--- src/rtl/mips_pkg.sv ---
// Shared types for the MIPS fetch front-end: fetch FSM encoding, reset PC, FIFO entry.
package mips_pkg;

  localparam int unsigned XLEN = 32;

  localparam logic [XLEN-1:0] RESET_PC_DEFAULT = 32'h0000_0000;

  typedef enum logic [1:0] {
    FETCH_IDLE = 2'd0,
    FETCH_WAIT = 2'd1,
    FETCH_DROP = 2'd2
  } fetch_state_e;

  typedef struct packed {
    logic [XLEN-1:0] pc;
    logic [XLEN-1:0] instr;
  } fetch_entry_t;

  // Force a byte address onto a word boundary.
  function automatic logic [XLEN-1:0] word_align(input logic [XLEN-1:0] addr);
    return addr & ~XLEN'(3);
  endfunction

endpackage

--- src/rtl/fetch_fifo.sv ---
// Synchronous FIFO of fetched {pc, instr} entries; flush beats push and pop.
// The head is held in its own register so it keeps the last value when empty.
module fetch_fifo
  import mips_pkg::*;
#(
  parameter int unsigned DEPTH = 4
) (
  input  logic                     clk,
  input  logic                     rst_n,
  input  logic                     push_i,
  input  fetch_entry_t             push_data_i,
  input  logic                     pop_i,
  input  logic                     flush_i,
  output logic [$clog2(DEPTH):0]   count_o,
  output logic                     head_valid_o,
  output fetch_entry_t             head_o
);

  localparam int unsigned AW = $clog2(DEPTH);
  localparam int unsigned CW = AW + 1;

  fetch_entry_t  mem_q [DEPTH];
  logic [AW-1:0] rd_ptr_q, rd_ptr_d, wr_ptr_q, wr_ptr_d, rd_ptr_nxt;
  logic [CW-1:0] count_q, count_d;
  fetch_entry_t  head_q, head_d;
  logic          valid_q, valid_d;
  logic          do_push, do_pop;

  // Pointer, occupancy and head-register next-state.
  always_comb begin
    rd_ptr_d   = rd_ptr_q;
    wr_ptr_d   = wr_ptr_q;
    count_d    = count_q;
    head_d     = head_q;
    rd_ptr_nxt = rd_ptr_q + AW'(1);
    do_pop     = pop_i && valid_q && !flush_i;
    do_push    = push_i && !flush_i && ((count_q != CW'(DEPTH)) || do_pop);

    if (flush_i) begin
      rd_ptr_d = '0;
      wr_ptr_d = '0;
      count_d  = '0;
    end else begin
      if (do_push) wr_ptr_d = wr_ptr_q + AW'(1);
      if (do_pop)  rd_ptr_d = rd_ptr_nxt;
      count_d = count_q + CW'(do_push) - CW'(do_pop);
      if (do_pop) begin
        if (count_q > CW'(1)) begin
          head_d = mem_q[rd_ptr_nxt];
        end else if (do_push) begin
          head_d = push_data_i;
        end
      end else if (!valid_q && do_push) begin
        head_d = push_data_i;
      end
    end
    valid_d = (count_d != '0);
  end

  // Control registers.
  always_ff @(posedge clk or negedge rst_n) begin
    if (!rst_n) begin
      rd_ptr_q <= '0;
      wr_ptr_q <= '0;
      count_q  <= '0;
      valid_q  <= 1'b0;
      head_q   <= '0;
    end else begin
      rd_ptr_q <= rd_ptr_d;
      wr_ptr_q <= wr_ptr_d;
      count_q  <= count_d;
      valid_q  <= valid_d;
      head_q   <= head_d;
    end
  end

  // Entry storage; contents are only meaningful between the pointers.
  always_ff @(posedge clk) begin
    if (do_push) mem_q[wr_ptr_q] <= push_data_i;
  end

  assign count_o      = count_q;
  assign head_valid_o = valid_q;
  assign head_o       = head_q;

endmodule

--- src/rtl/fetch_queue.sv ---
// Instruction fetch front-end: owns the fetch PC, issues one outstanding word read
// at a time, buffers responses in fetch_fifo and handles redirects.
module fetch_queue
  import mips_pkg::*;
#(
  parameter int unsigned DEPTH    = 4,
  parameter logic [31:0] RESET_PC = RESET_PC_DEFAULT
) (
  input  logic                     clk,
  input  logic                     rst_n,
  output logic                     imem_req,
  output logic [31:0]              imem_addr,
  input  logic                     imem_gnt,
  input  logic                     imem_rvalid,
  input  logic [31:0]              imem_rdata,
  output logic                     inst_valid,
  output logic [31:0]              inst_data,
  output logic [31:0]              inst_pc,
  input  logic                     inst_ready,
  input  logic                     redirect_valid,
  input  logic [31:0]              redirect_pc,
  output logic [$clog2(DEPTH):0]   fifo_count
);

  localparam int unsigned CW = $clog2(DEPTH) + 1;
  localparam int unsigned NW = CW + 1;

  fetch_state_e  state_q, state_d;
  logic [31:0]   fetch_pc_q, fetch_pc_d;
  logic [31:0]   entry_pc_q, entry_pc_d;
  logic          push_c, pop_c, req_c, grant_c;
  logic [NW-1:0] next_count_c;
  logic          fifo_valid;
  logic [CW-1:0] fifo_cnt;
  fetch_entry_t  fifo_head;
  fetch_entry_t  push_entry;

  // Push/pop qualifiers and the occupancy the FIFO will have after this edge.
  always_comb begin
    push_c       = (state_q == FETCH_WAIT) && imem_rvalid && !redirect_valid;
    pop_c        = fifo_valid && inst_ready;
    next_count_c = NW'(fifo_cnt) + NW'(push_c) - NW'(pop_c);
  end

  // Fetch FSM next-state, fetch PC and request generation.
  always_comb begin
    state_d    = state_q;
    fetch_pc_d = fetch_pc_q;
    entry_pc_d = entry_pc_q;
    req_c      = 1'b0;
    grant_c    = 1'b0;

    if (rst_n && !redirect_valid && (next_count_c < NW'(DEPTH))) begin
      req_c = (state_q == FETCH_IDLE) || ((state_q == FETCH_WAIT) && imem_rvalid);
    end
    grant_c = req_c && imem_gnt;

    if (redirect_valid) begin
      fetch_pc_d = word_align(redirect_pc);
      case (state_q)
        FETCH_IDLE: state_d = FETCH_IDLE;
        // A response arriving with the redirect is the one being dropped, so
        // there is nothing left to wait for.
        FETCH_WAIT: state_d = imem_rvalid ? FETCH_IDLE : FETCH_DROP;
        FETCH_DROP: state_d = imem_rvalid ? FETCH_IDLE : FETCH_DROP;
        default:    state_d = FETCH_IDLE;
      endcase
    end else begin
      if (grant_c) begin
        entry_pc_d = fetch_pc_q;
        fetch_pc_d = fetch_pc_q + 32'd4;
      end
      case (state_q)
        FETCH_IDLE: if (grant_c) state_d = FETCH_WAIT;
        FETCH_WAIT: if (imem_rvalid) state_d = grant_c ? FETCH_WAIT : FETCH_IDLE;
        FETCH_DROP: if (imem_rvalid) state_d = FETCH_IDLE;
        default:    state_d = FETCH_IDLE;
      endcase
    end
  end

  // FSM state, fetch PC and PC of the outstanding request.
  always_ff @(posedge clk or negedge rst_n) begin
    if (!rst_n) begin
      state_q    <= FETCH_IDLE;
      fetch_pc_q <= word_align(RESET_PC);
      entry_pc_q <= '0;
    end else begin
      state_q    <= state_d;
      fetch_pc_q <= fetch_pc_d;
      entry_pc_q <= entry_pc_d;
    end
  end

  assign push_entry = '{pc: entry_pc_q, instr: imem_rdata};

  fetch_fifo #(
    .DEPTH (DEPTH)
  ) u_fifo (
    .clk          (clk),
    .rst_n        (rst_n),
    .push_i       (push_c),
    .push_data_i  (push_entry),
    .pop_i        (pop_c),
    .flush_i      (redirect_valid),
    .count_o      (fifo_cnt),
    .head_valid_o (fifo_valid),
    .head_o       (fifo_head)
  );

  assign imem_req   = req_c;
  assign imem_addr  = fetch_pc_q;
  assign inst_valid = fifo_valid;
  assign inst_data  = fifo_head.instr;
  assign inst_pc    = fifo_head.pc;
  assign fifo_count = fifo_cnt;

endmodule

--- config.mk ---
export PLATFORM = ihp-sg13g2
export DESIGN_NAME = fetch_queue
export DESIGN_NICKNAME = d
export VERILOG_FILES = /design/src/rtl/mips_pkg.sv /design/src/rtl/fetch_fifo.sv /design/src/rtl/fetch_queue.sv
export SDC_FILE = /design/constraint.sdc
export NUM_CORES = 1
export LEC_CHECK = 0
export BUFFER_PORTS_ARGS = -buffer_cell sg13g2_buf_4
export CORE_MARGIN = 22
export CORE_UTILIZATION = 35
export CTS_BUF_LIST = sg13g2_buf_4 sg13g2_buf_8
export DETAILED_ROUTE_END_ITERATION = 8
export PLACE_DENSITY = 0.62
export SYNTH_ARGS = -nofsm -noshare
export SYNTH_HDL_FRONTEND = slang
export SYNTH_SLANG_ARGS = --single-unit
--- constraint.sdc ---
create_clock -name clk -period 1.4 [get_ports clk]
set_input_delay 0.14 -clock clk [delete_from_list [all_inputs] [get_ports clk]]
set_output_delay 0.14 -clock clk [all_outputs]
set_load 0.005 [all_outputs]
==> run summary, run 1 <==
Seq/Total Area, Yosys -> 58.9%
flop and latch count out of synthesis -> 381
vias after detailed routing -> 11,701
Worst-Skew Late Latency -> 0.31 ns
I/O pin total -> 171
Worst setup SP type -> flop
worst-case vdd ir drop -> 9500 uV
clock slew seen by the registers of the worst setup and hold paths -> 0.03 ns
number of buffers created by CTS -> 57
critical path type -> flop to flop
Peak Freq -> 732 MHz
number of library cell types mapped by synthesis -> 34
# rows -> 79
TritonCTS clock tree -> built
minimum clock period -> 1.37 ns
vias in the first global route -> 12,635
Hold Worst Slack -> 0.0554 ns
drt wl/cell -> 29.4 microns
max_cap viols -> 0
Final ANT Viol Nets -> 0
Remaining Overflow, GRT -> 0
sw power -> 5.39 mW
PortBufs -> 166
Worst Path Max Fanout -> 8
Post-Synthesis Cell Area -> 31,700 sq um
Clock Skews -> 0.00584 ns
cells on worst reg2reg path -> 7
Setup Viol. Count Final -> 0
First DRT Iteration DRCs -> 426
Final HPWL DP -> 45.6 mm
Residual DRC -> 0
Critical Path RT -> 1.59 ns
Hold Path Class -> primary input to flop
endpoints failing hold -> 0
Placed Cells incl. Taps -> 1,895
Max clock buf depth -> 3
Worst Max-Slew Pin Slew -> 0.290 ns
dominant cell type by area after synthesis -> dfrbpq_1
Critical Path AT -> 1.55 ns
Non-Filler Instances -> 2,049
internal power -> 23.6 mW
width of the die -> 345 microns
Seq pwr share -> 64.8%
All-Layer GR Usage -> 6.55%
relative slew slack -> 88.5%
Clk pwr share -> 19.6%
Net Sw Frac -> 18.6%
Synth Area per Inst -> 23.6 sq um
initial antenna violation count -> 0
Area contributors post-synth -> dfrbpq_1, mux2_1, mux4_1
DR pass1 iterations -> 4
ys flop type -> dfrbpq_1
core area -> 89,700 sq um
status -> completed
most frequent cell after synthesis -> dfrbpq_1
n_diodes -> 0
Cell Pwr Density -> 708 nW/um^2
Slew Viols, Final -> 0
Final Cycle Share -> 97.5%
Layout Nets -> 2,119
WL final -> 60.3 mm
hold path cells -> 3
largest net degree at the start of global routing -> 9
Root Buffer -> buf_8
RSZ-0062 raised after global routing -> true
Yosys warning total -> 1
first-pass GRT wire length -> 90.8 mm
layout cell share with drive strength beyond 1 -> 19.3%
LEAKAGE -> 3360 nW
CTS H-Tree Depth -> 3
top post-synthesis cells by count -> dfrbpq_1, mux2_1, a21oi_1
die footprint -> 119,000 sq um
Clock Sinks -> 381
initial core utilization -> 35.3%
Synth top area share -> 58.9%
die height -> 345 microns
Final Wtd Congestion -> 0.536
CP endpoint kind -> flop
synth-to-layout area growth -> 29.1%
n_taps -> 0
combinational share of power -> 15.6%
Mapped Cells -> 1,341
pins over their fanout limit -> 0
Vias/cell -> 5.71
[cell usage in the layout, fill, tap and decap left out, types with 15 or more instances in the layout]
| cell | synthesis | final |
|---|---|---|
| buf_8 | 8 | 117 |
| buf_4 | 11 | 193 |
| nand2_1 | 50 | 47 |
| dlygate4sd3_1 | 0 | 54 |
| mux4_1 | 62 | 62 |
| xnor2_1 | 19 | 19 |
| buf_1 | 45 | 158 |
| dfrbpq_1 | 381 | 374 |
| inv_1 | 16 | 17 |
| nor2_1 | 85 | 83 |
| a21oi_1 | 139 | 133 |
| a22oi_1 | 15 | 15 |
| mux2_1 | 267 | 265 |
| tiehi | 1 | 248 |
| o21ai_1 | 45 | 45 |
| nor2b_1 | 65 | 65 |
| buf_2 | 41 | 33 |
[power by group through the flow]
| stage | sequential (mW) | combinational (mW) | clock (mW) |
|---|---|---|---|
| floorplan | 18.5 | 2.29 | 0 |
| global placement | 18.9 | 4.34 | 0 |
| detailed placement | 19.0 | 4.38 | 0 |
| CTS | 18.8 | 4.49 | 5.79 |
| global route | 19.0 | 4.97 | 6.19 |
| finish | 18.8 | 4.52 | 5.67 |
[metal layers]
metal	vias up	global-route usage [%]	routed length [microns]
Metal1	6352	-	-
Metal2	5256	14.5	30300
Metal3	93	11.9	29600
Metal4	0	0.0683	465
Metal5	-	0	0
[critical path, stage by stage, from the launching register on]
cell	delay, ns
dfrbpq_2	0.20
nand3b_1	0.13
a21oi_2	0.09
mux2_2	0.26
buf_4	0.13
nor4_1	0.22
xnor2_1	0.14
o21ai_1	0.07
[through the flow]
stage	instance area (sq um)	setup slack (ns)	util [%]	power, mW	setup TNS, ns
finish	40900	0.0344	45.6	29.0	0
global route	40900	-0.0700	45.6	30.2	-0.381
CTS	39900	-0.0176	44.5	29.1	-0.0337
detailed placement	37800	-0.0910	42.1	23.3	-6.59
global placement	37800	-0.0780	42.1	23.2	-4.37
floorplan	33500	0.0671	-	20.8	0
[state kept, by name, indices dropped and copies added, names as in the netlist]
name,flops
u_fifo.count_o,3
u_fifo.mem_q,248
u_fifo.head_valid_o,1
imem_addr,30
state_q,2
entry_pc_q,30
u_fifo.head_o,63
u_fifo.wr_ptr_q,2
u_fifo.rd_ptr_q,2
[final timing paths]
path,from,endpoint,slack [ns]
setup / recovery,u_fifo.count_o[1],imem_addr[24],0.03
min in group asynchronous,rst_n,imem_addr[9],0.25
hold reg to reg,u_fifo.mem_q[2][34],u_fifo.mem_q[2][34],0.30
max in group asynchronous,rst_n,u_fifo.head_o[54],0.48
setup reg to reg,u_fifo.count_o[1],imem_addr[24],0.03
hold / removal,redirect_pc[31],imem_addr[31],0.06
[timing repair]
action	CTS	global route
endpoints found under the hold margin	66	36
gates resized for setup	14	59
pin swaps	2	24
endpoints found under the setup margin	131	269
setup buffers	1	40
gates cloned	0	0
hold buffers	39	15
[cell type report]
| class | count | area, sq um |
|---|---|---|
| fillers | 5024 | 48800 |
| clock inverters | 2 | 12.7 |
| repair buffers | 506 | 6910 |
| inverters | 16 | 87.1 |
| flip-flops and latches | 381 | 18700 |
| clock buffers | 57 | 1340 |
| multi-input cells | 837 | 12000 |
| tie cells | 250 | 1810 |
[cells by family after synthesis]
| family | after synthesis | synth area share (%) |
|---|---|---|
| AND/OR/NAND/NOR | 283 | 7.71 |
| AO/OA/AOI/OAI | 201 | 5.87 |
| XOR/XNOR | 24 | 1.10 |
| flip-flops | 381 | 58.9 |
| other | 2 | 0.0458 |
| buffers and inverters | 121 | 3.58 |
| multiplexers | 329 | 22.8 |
Power figures use the tool's default switching activity.
==> run 2: changes to the inputs <==
--- a/config.mk
+++ b/config.mk
@@ -7,10 +7,12 @@
 export LEC_CHECK = 0
 export BUFFER_PORTS_ARGS = -buffer_cell sg13g2_buf_4
 export CORE_MARGIN = 22
-export CORE_UTILIZATION = 35
+export CORE_UTILIZATION = 54
 export CTS_BUF_LIST = sg13g2_buf_4 sg13g2_buf_8
 export DETAILED_ROUTE_END_ITERATION = 8
-export PLACE_DENSITY = 0.62
+export MAX_ROUTING_LAYER = Metal4
+export PLACE_DENSITY = 0.86
+export SETUP_SLACK_MARGIN = 0.4
 export SYNTH_ARGS = -nofsm -noshare
 export SYNTH_HDL_FRONTEND = slang
 export SYNTH_SLANG_ARGS = --single-unit
==> run summary, run 2 (synthesis gave the netlist of run 1 again) <==
max reg flops -> 248 (unchanged)
Clock Sinks -> 381 (unchanged)
initial antenna violation count -> 0 (unchanged)
DR pass1 iterations -> 5 (+1)
LEAKAGE -> 1360 nW (-59%)
Worst Max-Slew Pin Slew -> 0.297 ns (+0.00703 ns)
CP endpoint kind -> flop
RSZ-0062 raised after global routing -> true
vias after detailed routing -> 13,867 (+19%)
Residual DRC -> 0 (unchanged)
clock slew seen by the registers of the worst setup and hold paths -> 0.03 ns (about the same)
synth-to-layout area growth -> 39.0%
WL final -> 79.5 mm (+32%)
n_taps -> 0 (unchanged)
Hold Path Class -> primary input to flop
Post-DP Area -> 37,300 sq um (-1.3%)
commonest non-fill, non-tap cell in the layout -> dfrbpq_1
Worst Path Max Fanout -> 5 (-3)
First DRT Iteration DRCs -> 1,095 (+160%)
Root Buffer -> buf_8
endpoints failing hold -> 0 (unchanged)
die height -> 286 microns (-17%)
relative slew slack -> 88.2% (-0.28 points)
Reg-to-Reg End -> imem_addr[27]
number of buffers created by CTS -> 57 (unchanged)
Non-Filler Instances -> 2,053 (+0.20%)
PortBufs -> 166 (unchanged)
TritonCTS clock tree -> built
worst-case vdd ir drop -> 7860 uV (-17%)
Peak Freq -> 642 MHz (-12%)
Metal2 wire length -> 42.7 mm (+41%)
critical path type -> flop to flop
flop2flop setup slack -> -0.16 ns (-0.19 ns)
vias in the first global route -> 13,291 (+5.2%)
# fillers -> 1,762 (-65%)
Worst R2R Start -> imem_addr[4]
largest net degree at the start of global routing -> 9 (unchanged)
Final HPWL DP -> 45.5 mm (-0.30%)
Setup WS post-layout -> -0.157 ns (-0.192 ns)
Remaining Overflow, GRT -> 0 (unchanged)
Critical Path AT -> 1.71 ns (+0.16 ns)
Vias/cell -> 6.75 (+18%)
width of the die -> 286 microns (-17%)
Final ANT Viol Nets -> 0 (unchanged)
Worst setup SP type -> flop
status -> finished, violations left
initial core utilization -> 55.0% (+20 points)
Final Power -> 30.6 mW (+5.6%)
Worst-Skew Late Latency -> 0.31 ns (about the same)
first-pass GRT wire length -> 101 mm (+11%)
WL Metal3 -> 32.0 mm (+8.0%)
layout cell share with drive strength beyond 1 -> 30.1% (+11 points)
I/O pin total -> 171 (unchanged)
n_diodes -> 0 (unchanged)
All-Layer GR Usage -> 14.5% (+7.9 points)
Slew Viols, Final -> 0 (unchanged)
Final Wtd Congestion -> 0.680 (+27%)
minimum clock period -> 1.56 ns (+0.192 ns)
hold path cells -> 2 (-1)
drt wl/cell -> 38.7 microns (+31%)
cells on worst reg2reg path -> 8 (+1)
pins over their fanout limit -> 0 (unchanged)
WL Metal4 -> 4.87 mm (+950%)
final instance area -> 44,000 sq um (+7.6%)
core area -> 57,600 sq um (-36%)
Max clock buf depth -> 3 (unchanged)
die footprint -> 81,900 sq um (-31%)
Placed Cells incl. Taps -> 1,868 (-1.4%)
Critical Path RT -> 1.56 ns (-0.03 ns)
highest metal used -> Metal4
commonest non-fill, non-tap cells in the layout -> dfrbpq_1, mux2_1, tiehi
Cell Pwr Density -> 695 nW/um^2 (-1.9%)
max_cap viols -> 0 (unchanged)
Worst Hold End -> u_fifo.mem_q[0][8]
Reg with most FFs -> u_fifo.mem_q
Post-Place Worst Slack -> -0.0430 ns (+0.0480 ns)
min-delay src -> imem_rdata[8]
# rows -> 63 (-20%)
failing checks -> negative setup slack
Setup Viol. Count Final -> 15 (+15)
Layout Nets -> 2,124 (+0.24%)
Final Cycle Share -> 111% (+14 points)
Clock Skews -> 0.0147 ns (+0.00882 ns)
CTS H-Tree Depth -> 3 (unchanged)
-- run 2: cell types whose count changed in the layout (fill, tap and decap cells not counted), sizes merged --
cell	delta
dlygate4sd3	-38
inv	-2
buf	+44
-- run 2: through the flow --
stage	TNS, ns	hold slack (ns)	utilization [%]
after global routing	-7.99	0.00997	76.4
after floorplan	0	0.196	-
after global placement	-0.00343	0.272	64.8
after CTS	0	0.00443	72.0
after detailed placement	-0.281	0.287	64.8
final	-0.456	0.0428	76.4
-- run 2: critical path, cell delays in order, from the launching register on --
cell and delay, ns:
dfrbpq_2 0.22, buf_1 0.11, nand4_1 0.22, nor2_2 0.18, buf_1 0.11, nand4_1 0.18, nor3_2 0.13, xnor2_1 0.11
o21ai_1 0.14
-- run 2: per-layer routing --
layer	vias to the layer above	global-route usage [%]
Metal5	-	-
Metal3	702	16.2
Metal4	0	0.303
Metal1	6363	-
Metal2	6802	26.4
-- run 2: layout make-up --
class | count | area, sq um | area share, %
clock buffer | 58 | 1370 | 3.11
inverter | 16 | 87.1 | 0.198
multi-input combinational | 837 | 12800 | 29.0
sequential | 381 | 18700 | 42.5
tie | 250 | 1810 | 4.12
timing repair buffer | 511 | 9300 | 21.1
-- run 2: power by group --
| group | switching (mW) | internal [mW] |
|---|---|---|
| combinational | 2.28 | 3.31 |
| clock | 2.80 | 3.06 |
| sequential | 1.42 | 17.7 |
-- run 2: repair_timing --
item	4_1_cts	5_1_grt
pin swaps	34	50
hold buffers	13	3
resized for setup	221	237
setup buffers	49	62
hold endpoints to repair	12	3
setup endpoints to repair	375	383
-- run 2: worst max-delay path by stage --
stage / startpoint / endpoint / slack [ns] / cells after the start
3_3_place_gp: inst_ready / imem_addr[16] / -0.003 / 8
4_1_cts: u_fifo.count_o[1] / imem_addr[2] / 0.1 / 8
2_1_floorplan: u_fifo.count_o[1] / entry_pc_q[26] / 0.15 / 9
3_5_place_dp: imem_rvalid / u_fifo.head_o[13] / -0.04 / 11
6_report: imem_addr[4] / imem_addr[27] / -0.16 / 8
5_1_grt: imem_addr[4] / imem_addr[27] / -0.19 / 8
